$ cat src/rtl/arith_pkg.sv
// Shared definitions for the bit-serial arithmetic blocks: controller states
// and the default operand width.
package arith_pkg;

  localparam int DEFAULT_WIDTH = 8;

  typedef enum logic [1:0] {
    IDLE = 2'd0,
    RUN  = 2'd1,
    DONE = 2'd2
  } state_t;

endpackage

$ cat src/rtl/full_subtractor.sv
// One-bit full subtractor: d = a - b - bin, with bout raised when a < b + bin.
module full_subtractor (
  input  logic a,
  input  logic b,
  input  logic bin,
  output logic d,
  output logic bout
);

  always_comb begin
    d    = a ^ b ^ bin;
    bout = (~a & b) | (~(a ^ b) & bin);
  end

endmodule

$ cat src/rtl/sub_8bit_serial.sv
// Bit-serial subtractor: one bit per cycle, LSB first, through a single full
// subtractor; the result is published together with a one-cycle done pulse.
module sub_8bit_serial
  import arith_pkg::*;
#(
  parameter int WIDTH = DEFAULT_WIDTH
) (
  input  logic             clk,
  input  logic             rst,
  input  logic             start,
  input  logic [WIDTH-1:0] A,
  input  logic [WIDTH-1:0] B,
  input  logic             Bin,
  output logic             ready,
  output logic             done,
  output logic [WIDTH-1:0] Diff,
  output logic             Bout,
  output logic             Ovf
);

  localparam int IDX_W = (WIDTH > 1) ? $clog2(WIDTH) : 1;
  localparam logic [IDX_W-1:0] LAST_IDX = IDX_W'(WIDTH - 1);

  state_t           state, state_nxt;
  logic [IDX_W-1:0] idx;
  logic [WIDTH-1:0] a_q, b_q, diff_sh;
  logic             borrow_q;
  logic             fs_d, fs_bout;
  logic             accept;

  // Signed overflow of a - b: operand signs differ and the result sign
  // disagrees with the minuend.
  function automatic logic sub_ovf(input logic a_msb, input logic b_msb,
                                   input logic d_msb);
    return (a_msb != b_msb) && (d_msb != a_msb);
  endfunction

  full_subtractor u_fs (
    .a   (a_q[idx]),
    .b   (b_q[idx]),
    .bin (borrow_q),
    .d   (fs_d),
    .bout(fs_bout)
  );

  always_comb begin
    state_nxt = state;
    ready     = (state == IDLE);
    accept    = (state == IDLE) && start;
    case (state)
      IDLE:    if (start) state_nxt = RUN;
      RUN:     if (idx == LAST_IDX) state_nxt = DONE;
      DONE:    state_nxt = IDLE;
      default: state_nxt = IDLE;
    endcase
  end

  // Operand capture and serial bit stage; the borrow ripples one bit per edge.
  always_ff @(posedge clk) begin
    if (accept) begin
      a_q      <= A;
      b_q      <= B;
      borrow_q <= Bin;
    end else if (state == RUN) begin
      diff_sh[idx] <= fs_d;
      borrow_q     <= fs_bout;
    end
  end

  // Control and result publication; outputs only move on the DONE edge.
  always_ff @(posedge clk) begin
    if (rst) begin
      state <= IDLE;
      idx   <= '0;
      done  <= 1'b0;
      Diff  <= '0;
      Bout  <= 1'b0;
      Ovf   <= 1'b0;
    end else begin
      state <= state_nxt;
      done  <= (state == DONE);
      if (accept) begin
        idx <= '0;
      end else if (state == RUN) begin
        idx <= (idx == LAST_IDX) ? '0 : idx + 1'b1;
      end
      if (state == DONE) begin
        Diff <= diff_sh;
        Bout <= borrow_q;
        Ovf  <= sub_ovf(a_q[WIDTH-1], b_q[WIDTH-1], diff_sh[WIDTH-1]);
      end
    end
  end

endmodule
$ cat config.mk
export PLATFORM = ihp-sg13g2
export DESIGN_NAME = sub_8bit_serial
export DESIGN_NICKNAME = d
export VERILOG_FILES = /design/src/rtl/arith_pkg.sv /design/src/rtl/full_subtractor.sv /design/src/rtl/sub_8bit_serial.sv
export SDC_FILE = /design/constraint.sdc
export NUM_CORES = 1
export LEC_CHECK = 0
export BUFFER_PORTS_ARGS = -buffer_cell sg13g2_buf_2
export CORE_UTILIZATION = 61
export CTS_BUF_LIST = sg13g2_buf_4
export DETAILED_ROUTE_END_ITERATION = 10
export GPL_TIMING_DRIVEN = 0
export PLACE_DENSITY = 0.95
export SYNTH_ARGS = -nofsm -noshare
export SYNTH_HDL_FRONTEND = slang
export SYNTH_SLANG_ARGS = --single-unit
$ cat constraint.sdc
create_clock -name clk -period 3.1 [get_ports clk]
set_clock_uncertainty 0.1 [all_clocks]
set_input_delay 0.62 -clock clk [delete_from_list [all_inputs] [get_ports clk]]
set_output_delay 0.62 -clock clk [all_outputs]
set_load 0.02 [all_outputs]
[Word level (Yosys, flattened, before mapping)]
Cells that the tools add are included.
Cells by class
  add/subtract/negate cells: 1
  order comparisons: 2
  equal/unequal tests: 7
  muxes and demuxes: 13
  bitwise operators: 8
  reduce and logical (&&, ||, !) cells: 8
Operators with widths (number)
  $bwmux W8: 1
  $bmux W1 S3: 2
  $mux W1: 5
  $lt A3 B4 Y1 const B: 1
  $mux W2: 2
  $ne A2 B2 Y1 const B: 2
  $pmux W2 S2: 1
  $reduce_and A2 Y1: 2
  $add A3 B1 Y3 const B: 1
  $demux W1 S3: 1
  $eq A3 B3 Y1 const B: 1
  $ge A3 B1 Y1 const B: 1
  $logic_and A1 B1 Y1: 3
  $mux W3: 1
  $not A1 Y1: 3
  $and A1 B1 Y1: 2
  $eq A2 B1 Y1 const B: 1
  $eq A2 B2 Y1 const B: 1
  $logic_not A2 Y1: 1
  $ne A1 B1 Y1: 2
  $reduce_bool A2 Y1: 1
  $reduce_or A2 Y1: 1
  $xor A1 B1 Y1: 2
  $or A1 B1 Y1: 1
Storage, ports and cells
  flip-flop bits (word level): 41
  input bits: 20
  word-level logic and storage cells: 49

[Longest topological paths before layout]
Gate-level depths: netlist of the first run.
  depth after elaboration: 8
  depth in mapped cells: 6
  depth with buffers taken out: 5

[By module]
From an unflattened synthesis of the first run, not the netlist that was laid out.
Second synthesis, totals
  cell total of the unflattened synthesis: 164
  area total of the unflattened synthesis: 3469.0 µm²
By module, submodules not included
  sub_8bit_serial: instances 1, cells each 159, area each 3416.4 µm²
  full_subtractor: instances 1, cells each 5, area each 52.6 µm²

[Worst setup path after synthesis of the first run]
No wires, ideal clock.
  path kind: flip-flop to flip-flop
  from: reg idx[0]
  to: reg diff_sh[0]
  data arrival time: 1098 ps
  required time: 2879 ps
  path slack: 1781 ps
  cell stages (with the launch flop): 7
  cell sequence: dfrbpq_1 > buf_16 > mux2_1 > mux4_1 > xnor2_1 > xnor2_1 > mux2_1
Between the ends
  word-level cells in the longest chain between the ends: 5
Ends and longest elaborated chain
  start, declared: line sub_8bit_serial.sv:25  | logic [IDX_W-1:0] idx;
  start signal, assigned: line sub_8bit_serial.sv:85  | idx <= (idx == LAST_IDX) ? '0 : idx + 1'b1;
  $lt A3 B4 Y1 (not written as such), or another cell as far along: line sub_8bit_serial.sv:65  | diff_sh[idx] <= fs_d;
  $logic_and A1 B1 Y1 (not written as such), or another cell as far along: line sub_8bit_serial.sv:65
  $mux W1 (not written as such) or $xor A1 B1 Y1 (tied branches): line sub_8bit_serial.sv:65, full_subtractor.sv:11
  $demux W1 S3 or $xor A1 B1 Y1 (tied branches): line sub_8bit_serial.sv:65, full_subtractor.sv:11
  $bwmux W8 *: line sub_8bit_serial.sv:65
  end signal, assigned by index: line sub_8bit_serial.sv:65
  end, declared: line sub_8bit_serial.sv:26  | logic [WIDTH-1:0] a_q, b_q, diff_sh;
Every way passes the cells marked *; elsewhere a longest branch is shown, timed or not. The select of a mux whose other input is x is not followed.
A chain may end at the register's enable or synchronous reset.

[Final worst setup path of the first run]
  from: reg idx[0]
  to: reg diff_sh[6]
Same word-level chain as after synthesis.

==> impl_results.md, run 1 <==
* Status: completed
* DRC at 0
* Initial Utilization at 63.36%
* CTS Buf Count at 9
* CTS tree: done
* Seq/Total Area, Yosys at 59.71%
* CP required at 3.10 ns
* Maximum VDD drop at 1.638 mV
* Final period utilization at 56.45%
* Min Hold Slack at 0.1966 ns
* Final Cell Area at 0.004155 sq mm
* Post-layout worst setup margin at 1.350 ns
* DP HPWL at 4.155 mm
* Post-synth cell types at 20
* Critical path arrival at 1.75 ns
* Routed Wire Length at 5.142 mm
* Cts repair resizes at 0
* # port buffers at 31
* Iteration-0 DRC Markers at 104
* Critical path class: flip-flop to flip-flop
* Number of global-route vias before repair at 1,302
* Worst-path clk slew at 0.04 ns
* Post-CTS Setup Inserts at 0
* Deepest clock path buffer count at 2
* CTS H-tree depth at 3
* Final Hold Vio Count at 0
* Die ar. at 0.01194 sq mm
* Worst R2R End: diff_sh[6]
* Critical Path Start: idx[0]
* Largest fanout on the critical path at 8
* Synth Instances at 153
* DR vias/cell at 5.105
* Routability cong. at 0.4920
* Layout cell share with drive strength beyond 1 at 17.00%
* End point of the critical path: diff_sh[6]
* WL per Instance at 20.82 um
* Most used DFF post-synth: dfrbpq_1
* Slew @ Worst Pin at 0.2852 ns
* Final setup vio count at 0
* # IOs at 32
* RSZ-0062 raised after global routing: false
* Clock Sinks at 41
* Final Util at 78.26%
* Die Ht at 109.3 um
* CP Capture Type: flip-flop
* Crit path launch type: flip-flop
* Grt Metal4 use at 0%
* Tap Count at 0
* Synthesized area per cell at 21.99 sq um
* Synthesis-to-finish area growth at 23.52%
* Worst slew margin at 88.63%
* Max-slew violations at 0
* Register Area at 0.002009 sq mm
* Busiest layer in global routing: Metal2
* Worst skew pair latency at 0.22 ns
* Area occupied by multi-input gates at 0.001234 sq mm
* Max-fanout violation count at 0
* Chip Width at 109.3 um
* FMAX at 0.5715 GHz
* Vias at 1,261
* Max Cap Viol at 0
* DR pass1 iterations at 4
* Metal2 usage at 18.32%
* R2R depth at 7
* Filler cells at 202
* Leak at 99.85 nW
* Setup TNS Final at 0 ns
* Path type of the worst min-delay path: flip-flop to flip-flop
* R2R setup slack at 1.35 ns
* Diode count at 0
* Total grt overflow at 0
* Initial antenna violation count at 0
* Power density over the cells at 273.8 mW/mm^2
* GR Util All Layers at 6.463%
* Cell area after synthesis at 0.003364 sq mm
* GRT Metal3 Usage at 8.853%
* Largest net degree at the start of global routing at 9
* Core ar. at 0.005309 sq mm
* RR Startpoint: idx[0]
* Cell area after placement at 0.003986 sq mm
* CTS Hold Bufs at 0
* Clock root buffer: buf_4
* Post-layout nets at 262
* Global-route wire length before repair at 8.272 mm
* Yosys reg bits at 41
* Dpl ws at 1.369 ns
* FP Rows at 19
* Post-layout min period at 1.750 ns
* Ys Warns at 1
* Antenna Nets Post-Route at 0
[flip-flops by register name, summed over array words and instances, names as in the netlist]
register	cells
Diff	8
state	2
Bout	1
idx	3
diff_sh	8
borrow_q	1
a_q	8
b_q	8
Ovf	1
done	1
[through the flow]
stage                     power (W)  cells
after floorplan           0.0008817    193
after global placement    0.0009050    224
after detailed placement  0.0009135    231
after CTS                  0.001146    247
after global routing       0.001177    247
final                      0.001138    247
[cells in the final DEF, fill, tap and decap left out, drive strengths merged, types with 4 or more instances in the layout]
cell type,instances
mux2,29
nor2,10
inv,10
dfrbpq,41
nor3,7
buf,55
a21oi,11
nand2,23
tiehi,41
nor2b,4
[worst min path at each step]
stage                          start  endpoint  slack, ns  cells after the start
final                     diff_sh[4]   Diff[4]       0.20                      2
after CTS                 diff_sh[4]   Diff[4]       0.20                      2
after global placement    diff_sh[6]   Diff[6]       0.18                      2
after global routing      diff_sh[4]   Diff[4]       0.22                      2
after floorplan           diff_sh[0]   Diff[0]       0.17                      2
after detailed placement     Diff[2]   Diff[2]       0.19                      2
[worst max-delay path: stages, from the launching register on]
cell	delay, ns
dfrbpq_1	0.23
buf_16	0.09
buf_1	0.21
mux2_1	0.22
mux4_1	0.24
xnor2_1	0.12
xnor2_1	0.25
mux2_1	0.16
[final cells by class]
| type | instances | area share, % |
|---|---|---|
| sequential | 41 | 48.34 |
| timing repair buffer | 38 | 7.991 |
| inverter | 3 | 0.3930 |
| clock inverter | 7 | 0.9170 |
| tie | 41 | 7.162 |
| multi-input combinational | 100 | 29.69 |
| clock buffer | 9 | 3.144 |
| buffer | 8 | 2.358 |
[power by group]
group	switching [W]	internal, W	total [W]
registers	0.0000218	0.000778	0.000800
logic	0.0000450	0.0000607	0.000106
clock network	0.000119	0.000113	0.000232
[cell usage after synthesis, types with 2 or more instances]
| cell type | n | area share (%) |
|---|---|---|
| a21oi_1 | 11 | 3.0 |
| a221oi_1 | 2 | 0.86 |
| buf_1 | 6 | 1.3 |
| dfrbpq_1 | 41 | 60 |
| inv_1 | 3 | 0.49 |
| mux2_1 | 29 | 16 |
| mux4_1 | 3 | 3.4 |
| nand2_1 | 23 | 5.0 |
| nand2b_1 | 2 | 0.54 |
| nor2_1 | 10 | 2.2 |
| nor2b_1 | 4 | 1.1 |
| nor3_1 | 7 | 1.9 |
| o21ai_1 | 3 | 0.81 |
| xnor2_1 | 3 | 1.3 |
[per-layer routing]
layer | share of wire [%] | wire [um]
Metal3 | 38 | 1976
Metal5 | 0 | 0
Metal4 | 1.8 | 91
Metal2 | 60 | 3073
[kinds of logic after synthesis]
group	Yosys count	share of synthesized area, %
AOI/OAI and AO/OA	17	5.016
xor gates and xnor gates	4	1.726
buffers and inverters	11	3.398
DFF	41	59.71
muxes	32	19.04
other	1	0.2157
and+or+nand+nor	47	10.90
(Power assumes the default switching activity.)
==> inputs of run 2 (changes only) <==
ABC_AREA = 1   (was default)
CORE_UTILIZATION = 52   (was 61)
PLACE_DENSITY = 0.87   (was 0.95)
clock period = 1.5 ns   (was 3.1 ns; I/O delays follow)
==> run 2 against run 1 <==
  * Synthesized area grew 8.9%
  * Largest power group unchanged
  * Critical endpoint is now diff_sh[4]
  * First-iteration DRC count shrank 11%
  * Maximum frequency grew 27%
  * Sequential share of layout area shrank 3.3 points
  * Final cell count grew 29%
  * Sequential cell count is the same
  * Via count grew 22%
==> impl_results.md, run 2 <==
* Antenna Nets Post-Route at 0 (unchanged)
* Die ar. at 0.01415 sq mm (+18%)
* Simple-gate area share of the yosys netlist at 22.54% (+12 points)
* Worst R2R End: diff_sh[4]
* Post-layout nets at 334 (+27%)
* Die Ht at 118.9 um (+8.9%)
* Initial antenna violation count at 0 (unchanged)
* Commonest non-fill, non-tap cell in the layout: nand2_1
* Global-route wire length before repair at 9.540 mm (+15%)
* Wl on Metal2 at 3.431 mm (+12%)
* Worst-path clk slew at 0.05 ns (about the same)
* Critical path arrival at 1.39 ns (-0.36 ns)
* Ys Warns at 1 (unchanged)
* Post-layout min period at 1.379 ns (-0.3709 ns)
* Max Cap Viol at 0 (unchanged)
* Worst skew pair latency at 0.23 ns (about the same)
* Slew @ Worst Pin at 0.2238 ns (-0.06135 ns)
* Filler cells at 321 (+59%)
* Chip Width at 118.9 um (+8.9%)
* Clock root buffer: buf_4
* Deepest clock path buffer count at 2 (unchanged)
* CTS Buf Count at 9 (unchanged)
* Leading cell types in the layout, fill and taps excluded: 47 x nand2_1, 41 x tiehi, 40 x dfrbpq_1
* WL per Instance at 18.38 um (-12%)
* DP HPWL at 4.688 mm (+13%)
* Largest fanout on the critical path at 8 (unchanged)
* Commonest cells in the netlist: 47 x nand2_1, 41 x dfrbpq_1, 22 x inv_1
* Max-fanout violation count at 0 (unchanged)
* Synthesis-to-finish area growth at 21.89%
* Final Hold Vio Count at 0 (unchanged)
* Routed Wire Length at 5.864 mm (+14%)
* Synthesized area per cell at 16.35 sq um (-26%)
* Number of global-route vias before repair at 1,600 (+23%)
* Final Util at 67.35% (-11 points)
* Routability cong. at 0.4708 (-4.3%)
* Yosys reg bits at 41 (unchanged)
* Crit path launch type: flip-flop
* CP required at 1.51 ns (-1.59 ns)
* DRC at 0 (unchanged)
* Critical path class: flip-flop to flip-flop
* Maximum VDD drop at 5.627 mV (+240%)
* Setup TNS Final at 0 ns (unchanged)
* Largest net degree at the start of global routing at 9 (unchanged)
* Compound-Gate Fraction of Synth Area at 9.312% (+4.3 points)
* Most used DFF post-synth: dfrbpq_1
* Path type of the worst min-delay path: input port to flip-flop
* DR vias/cell at 4.834 (-5.3%)
* Clock Sinks at 41 (unchanged)
* Leak at 160.6 nW (+61%)
* Final period utilization at 91.93% (+35 points)
* GR Util All Layers at 6.231% (-0.23 points)
* DR pass1 iterations at 4 (unchanged)
* CTS Hold Bufs at 0 (unchanged)
* Diode count at 0 (unchanged)
* CTS tree: done
* Metal4 routed WL at 91 um (unchanged)
* RSZ-0062 raised after global routing: false
* Final setup vio count at 0 (unchanged)
* Post-synth cell types at 21 (+5.0%)
* Iteration-0 DRC Markers at 93 (-11%)
* # port buffers at 31 (unchanged)
* Most frequent cell after synthesis: nand2_1
* Total grt overflow at 0 (unchanged)
* Status: completed
* CTS H-tree depth at 3 (unchanged)
* R2R depth at 11 (+4)
* Power density over the cells at 528.5 mW/mm^2 (+93%)
* Core ar. at 0.006630 sq mm (+25%)
* Worst hold path cell count at 2 (unchanged)
* Routed wl Metal3 at 2.340 mm (+18%)
* RR Startpoint: idx[0]
* Worst slew margin at 91.07% (+2.4 points)
* FP Rows at 21 (+2)
* # IOs at 32 (unchanged)
* Vias at 1,542 (+22%)
* R2R setup slack at 0.12 ns (-1.23 ns)
* Hold_sp: rst
* Synth top area share at 54.83% (-4.9 points)
* CP Capture Type: flip-flop
* Seq/Total Area, Yosys at 54.83% (-4.9 points)
* FMAX at 0.7252 GHz (+27%)
* Hold EP: state[0]
* Cell accounting for the most synthesized area: dfrbpq_1
* Post-synthesis mux area share at 6.439% (-13 points)
* Synth area leaders: dfrbpq_1 55%, nand2_1 9.3%, mux2_1 6.4%
* Post-synthesis xor/xnor area fraction at 0% (-1.7 points)
* Max-slew violations at 0 (unchanged)
* Largest family of logic cells by synthesized area: simple AND/OR/NAND/NOR gates
* Cell area after synthesis at 0.003663 sq mm (+8.9%)
* Tap Count at 0 (unchanged)
* Initial Utilization at 55.25% (-8.1 points)
* Layout cell share with drive strength beyond 1 at 22.26% (+5.3 points)
* Synth Instances at 224 (+46%)
[run 2: cell count changes after synthesis, moves of 4 or more]
cell     previous run  this run
mux2_1             29        13
nand2_1            23        47
a21oi_1            11        17
nand2_2             0        10
inv_1               3        22
inv_2               0         4
nor2_2              0         8
o21ai_1             3        16
nand3_1             0         7
nor2_1             10        20
[run 2: worst max-delay path by stage]
stage | startpoint | end | slack, ns | cells past startpoint
final | idx[0] | diff_sh[4] | 0.12 | 11
after global routing | idx[0] | diff_sh[4] | 0.006 | 11
after CTS | idx[0] | diff_sh[7] | 0.02 | 11
after detailed placement | idx[0] | diff_sh[7] | -0.04 | 11
after global placement | idx[0] | diff_sh[1] | 0.22 | 10
after floorplan | idx[0] | diff_sh[6] | 0.34 | 10
[run 2: worst max-delay path: stages, from the launching register on]
cell and delay, ns:
dfrbpq_2 0.22, buf_16 0.08, buf_2 0.12, nand3_1 0.10, nand2_1 0.06, nand2_1 0.08
nor2b_2 0.11, nand2_2 0.04, nand3_1 0.11, nand2_2 0.12, nand2_1 0.07, nand2_1 0.04
[run 2: through the flow]
| step | instances | instance area, sq um | hold WS [ns] | power, W | worst slack [ns] |
|---|---|---|---|---|---|
| 2_1_floorplan | 264 | 3954 | 0.1688 | 0.001818 | 0.3390 |
| 3_3_place_gp | 295 | 4235 | 0.1747 | 0.001870 | 0.2151 |
| 3_5_place_dp | 300 | 4271 | 0.1834 | 0.001887 | -0.03504 |
| 4_1_cts | 316 | 4442 | 0.1029 | 0.002372 | 0.02269 |
| 5_1_grt | 319 | 4465 | 0.08646 | 0.002462 | 0.005836 |
| 6_report | 319 | 4465 | 0.1173 | 0.002360 | 0.1211 |
[run 2: per-layer routing]
layer	GRT usage [%]	vias to the layer above	part of all wire (%)
Metal1	-	887	-
Metal4	0.1007	0	1.6
Metal3	8.903	18	40
Metal2	16.92	637	59
Metal5	0	-	0
[run 2: area by class of cell]
cell class	count	area [sq um]	area share, %
flip-flops and latches	41	2010	45.02
multi-input cells	149	1403	31.41
repair buffers	39	341.1	7.639
tie cells	41	297.6	6.664
inverters	28	170.6	3.820
clock buffers	9	130.6	2.926
plain buffers	5	74.39	1.666
clock inverters	7	38.10	0.8533
[run 2: cell families after synthesis]
family,count (synthesis)
and+or+nand+nor,100
DFF,41
AOI/OAI and AO/OA,36
buffers and inverters,33
other,1
muxes,13
[run 2: what timing repair did]
action	4_1_cts	5_1_grt
setup endpoints to repair	8	8
setup buffers	0	3
gates resized for setup	1	1
pin swaps	0	1
[run 2: where the power goes]
group          switching, W  total (W)  internal [W]
combinational      0.000130   0.000236      0.000106
clock              0.000251   0.000486      0.000234
sequential        0.0000400    0.00164       0.00160
==> inputs of run 3 (changes only) <==
ABC_AREA = default   (was 1)
CORE_UTILIZATION = 51   (was 52)
PLACE_DENSITY = 0.86   (was 0.87)
==> run 3 against run 2 <==
  * Critical path type unchanged
  * Design area down 6.1%
  * Sequential share of layout area up 2.9 points
  * Utilization down 1.8 points
  * Setup slack worse by 0.077 ns
  * Power up 1.1%
  * Maximum frequency down 5.3%
  * Die area down 4.5%
  * Critical endpoint is now diff_sh[5]
==> impl_results.md, run 3 (synthesis gave the netlist of run 1 again) <==
* Worst-path clk slew at 0.04 ns (about the same)
* Die ar. at 0.01351 sq mm (-4.5%)
* Layout cell share with drive strength beyond 1 at 18.07% (-4.2 points)
* CP required at 1.52 ns (about the same)
* Path type of the worst min-delay path: input port to flip-flop
* RR Startpoint: idx[0]
* Critical path arrival at 1.47 ns (+0.08 ns)
* Deepest clock path buffer count at 2 (unchanged)
* Max-fanout violation count at 0 (unchanged)
* Clock root buffer: buf_4
* Final period utilization at 97.03% (+5.1 points)
* CTS Hold Bufs at 0 (unchanged)
* Maximum VDD drop at 4.177 mV (-26%)
* Iteration-0 DRC Markers at 98 (+5.4%)
* Diode count at 0 (unchanged)
* Post-layout min period at 1.455 ns (+0.07652 ns)
* Cell area after placement at 0.003986 sq mm (-6.7%)
* WL per Instance at 20.75 um (+13%)
* # IOs at 32 (unchanged)
* Number of global-route vias before repair at 1,320 (-18%)
* Final Cell Area at 0.004195 sq mm (-6.1%)
* Commonest non-fill, non-tap cell in the layout: tiehi
* Max Cap Viol at 0 (unchanged)
* Core ar. at 0.006401 sq mm (-3.4%)
* Worst hold path cell count at 2 (unchanged)
* Largest net degree at the start of global routing at 9 (unchanged)
* Initial antenna violation count at 0 (unchanged)
* Final Hold Vio Count at 0 (unchanged)
* Power density over the cells at 568.8 mW/mm^2 (+7.6%)
* Setup TNS Final at 0 ns (unchanged)
* Chip Width at 116.2 um (-2.3%)
* # port buffers at 31 (unchanged)
* CTS Buf Count at 9 (unchanged)
* Status: completed
* Antenna Nets Post-Route at 0 (unchanged)
* Leading cell types in the layout, fill and taps excluded: 41 x tiehi, 40 x dfrbpq_1, 32 x buf_2
* Routability cong. at 0.4739 (+0.66%)
* Total grt overflow at 0 (unchanged)
* Dpl ws at -0.2167 ns (-0.1816 ns)
* FP Rows at 21 (unchanged)
* Worst R2R End: diff_sh[5]
* Worst slew margin at 89.84% (-1.2 points)
* Post-layout worst setup margin at 0.04457 ns (-0.07652 ns)
* Post-layout nets at 264 (-21%)
* CP Capture Type: flip-flop
* CTS H-tree depth at 3 (unchanged)
* Min Hold Slack at 0.1474 ns (+0.03011 ns)
* Vias at 1,233 (-20%)
* Tap Count at 0 (unchanged)
* Max-slew violations at 0 (unchanged)
* GR Util All Layers at 5.733% (-0.50 points)
* Initial Utilization at 52.55% (-2.7 points)
* DR vias/cell at 4.952 (+2.4%)
* Global-route wire length before repair at 8.316 mm (-13%)
* R2R setup slack at 0.04 ns (-0.08 ns)
* FMAX at 0.6871 GHz (-5.3%)
* Crit path launch type: flip-flop
* Largest fanout on the critical path at 8 (unchanged)
* Critical path class: flip-flop to flip-flop
* DR pass1 iterations at 4 (unchanged)
* R2R depth at 8 (-3)
* Synthesis-to-finish area growth at 24.70%
* Hold EP: state[0]
* Routed Wire Length at 5.167 mm (-12%)
* Final setup vio count at 0 (unchanged)
* Die Ht at 116.2 um (-2.3%)
* Final Util at 65.53% (-1.8 points)
* CTS tree: done
* Clock Sinks at 41 (unchanged)
* Worst skew pair latency at 0.23 ns (about the same)
* Leak at 158.3 nW (-1.4%)
* RSZ-0062 raised after global routing: false
* DRC at 0 (unchanged)
* DP HPWL at 4.071 mm (-13%)
* Slew @ Worst Pin at 0.2547 ns (+0.03085 ns)
* Hold_sp: rst
run 3: cell types whose count changed in the layout (fill, tap and decap cells not counted), moves of 4 or more:
cell	change
nand2_1	-24
inv_1	-19
mux2_1	+16
o21ai_1	-13
nand2_2	-10
nor2_1	-10
nor2_2	-8
nand3_1	-7
a21oi_1	-6
inv_2	-4
run 3: layout make-up:
| class | instances | area, sq um |
|---|---|---|
| clock buffer | 9 | 130.6 |
| inverter | 3 | 16.33 |
| multi-input combinational | 100 | 1234 |
| tie | 41 | 297.6 |
| clock inverter | 7 | 38.10 |
| timing repair buffer | 40 | 370.1 |
| sequential | 41 | 2010 |
| buffer | 8 | 97.98 |
| fill | 324 | 2206 |
run 3: what timing repair did:
item	CTS	global route
setup buffers	1	1
resized for setup	2	1
endpoints found under the setup margin	8	8
pin swaps	1	1
run 3: worst max-delay path by stage:
stage | cells past startpoint | slack [ns] | start | endpoint
4_1_cts | 8 | 0.003 | idx[0] | diff_sh[5]
5_1_grt | 8 | 0.003 | idx[0] | diff_sh[2]
3_5_place_dp | 7 | -0.22 | idx[0] | diff_sh[5]
3_3_place_gp | 6 | 0.09 | idx[0] | diff_sh[7]
6_report | 8 | 0.04 | idx[0] | diff_sh[5]
2_1_floorplan | 6 | 0.18 | idx[0] | diff_sh[0]
run 3: through the flow:
| step | power (W) | cells |
|---|---|---|
| finish | 0.002386 | 249 |
| global route | 0.002477 | 249 |
| CTS | 0.002400 | 248 |
| detailed placement | 0.001885 | 231 |
| global placement | 0.001870 | 224 |
| floorplan | 0.001822 | 193 |
run 3: worst max-delay path, cell delays in order (launching register included):
cell and delay (ns):
dfrbpq_2 0.20, buf_16 0.07, buf_4 0.12, mux2_1 0.17
mux4_1 0.22, xnor2_1 0.12, xnor2_1 0.12, buf_8 0.10
mux2_1 0.11
run 3: routing by layer:
layer	vias up	GRT usage [%]	routed length (um)
Metal1	708	-	-
Metal2	501	16.37	3060
Metal3	24	7.750	2019
Metal4	0	0	87
Metal5	-	0	0
run 3: report_power, final:
part           internal, W  switching, W
Sequential         0.00161     0.0000422
Combinational     0.000155     0.0000969
Clock             0.000234      0.000249
Total              0.00200      0.000388
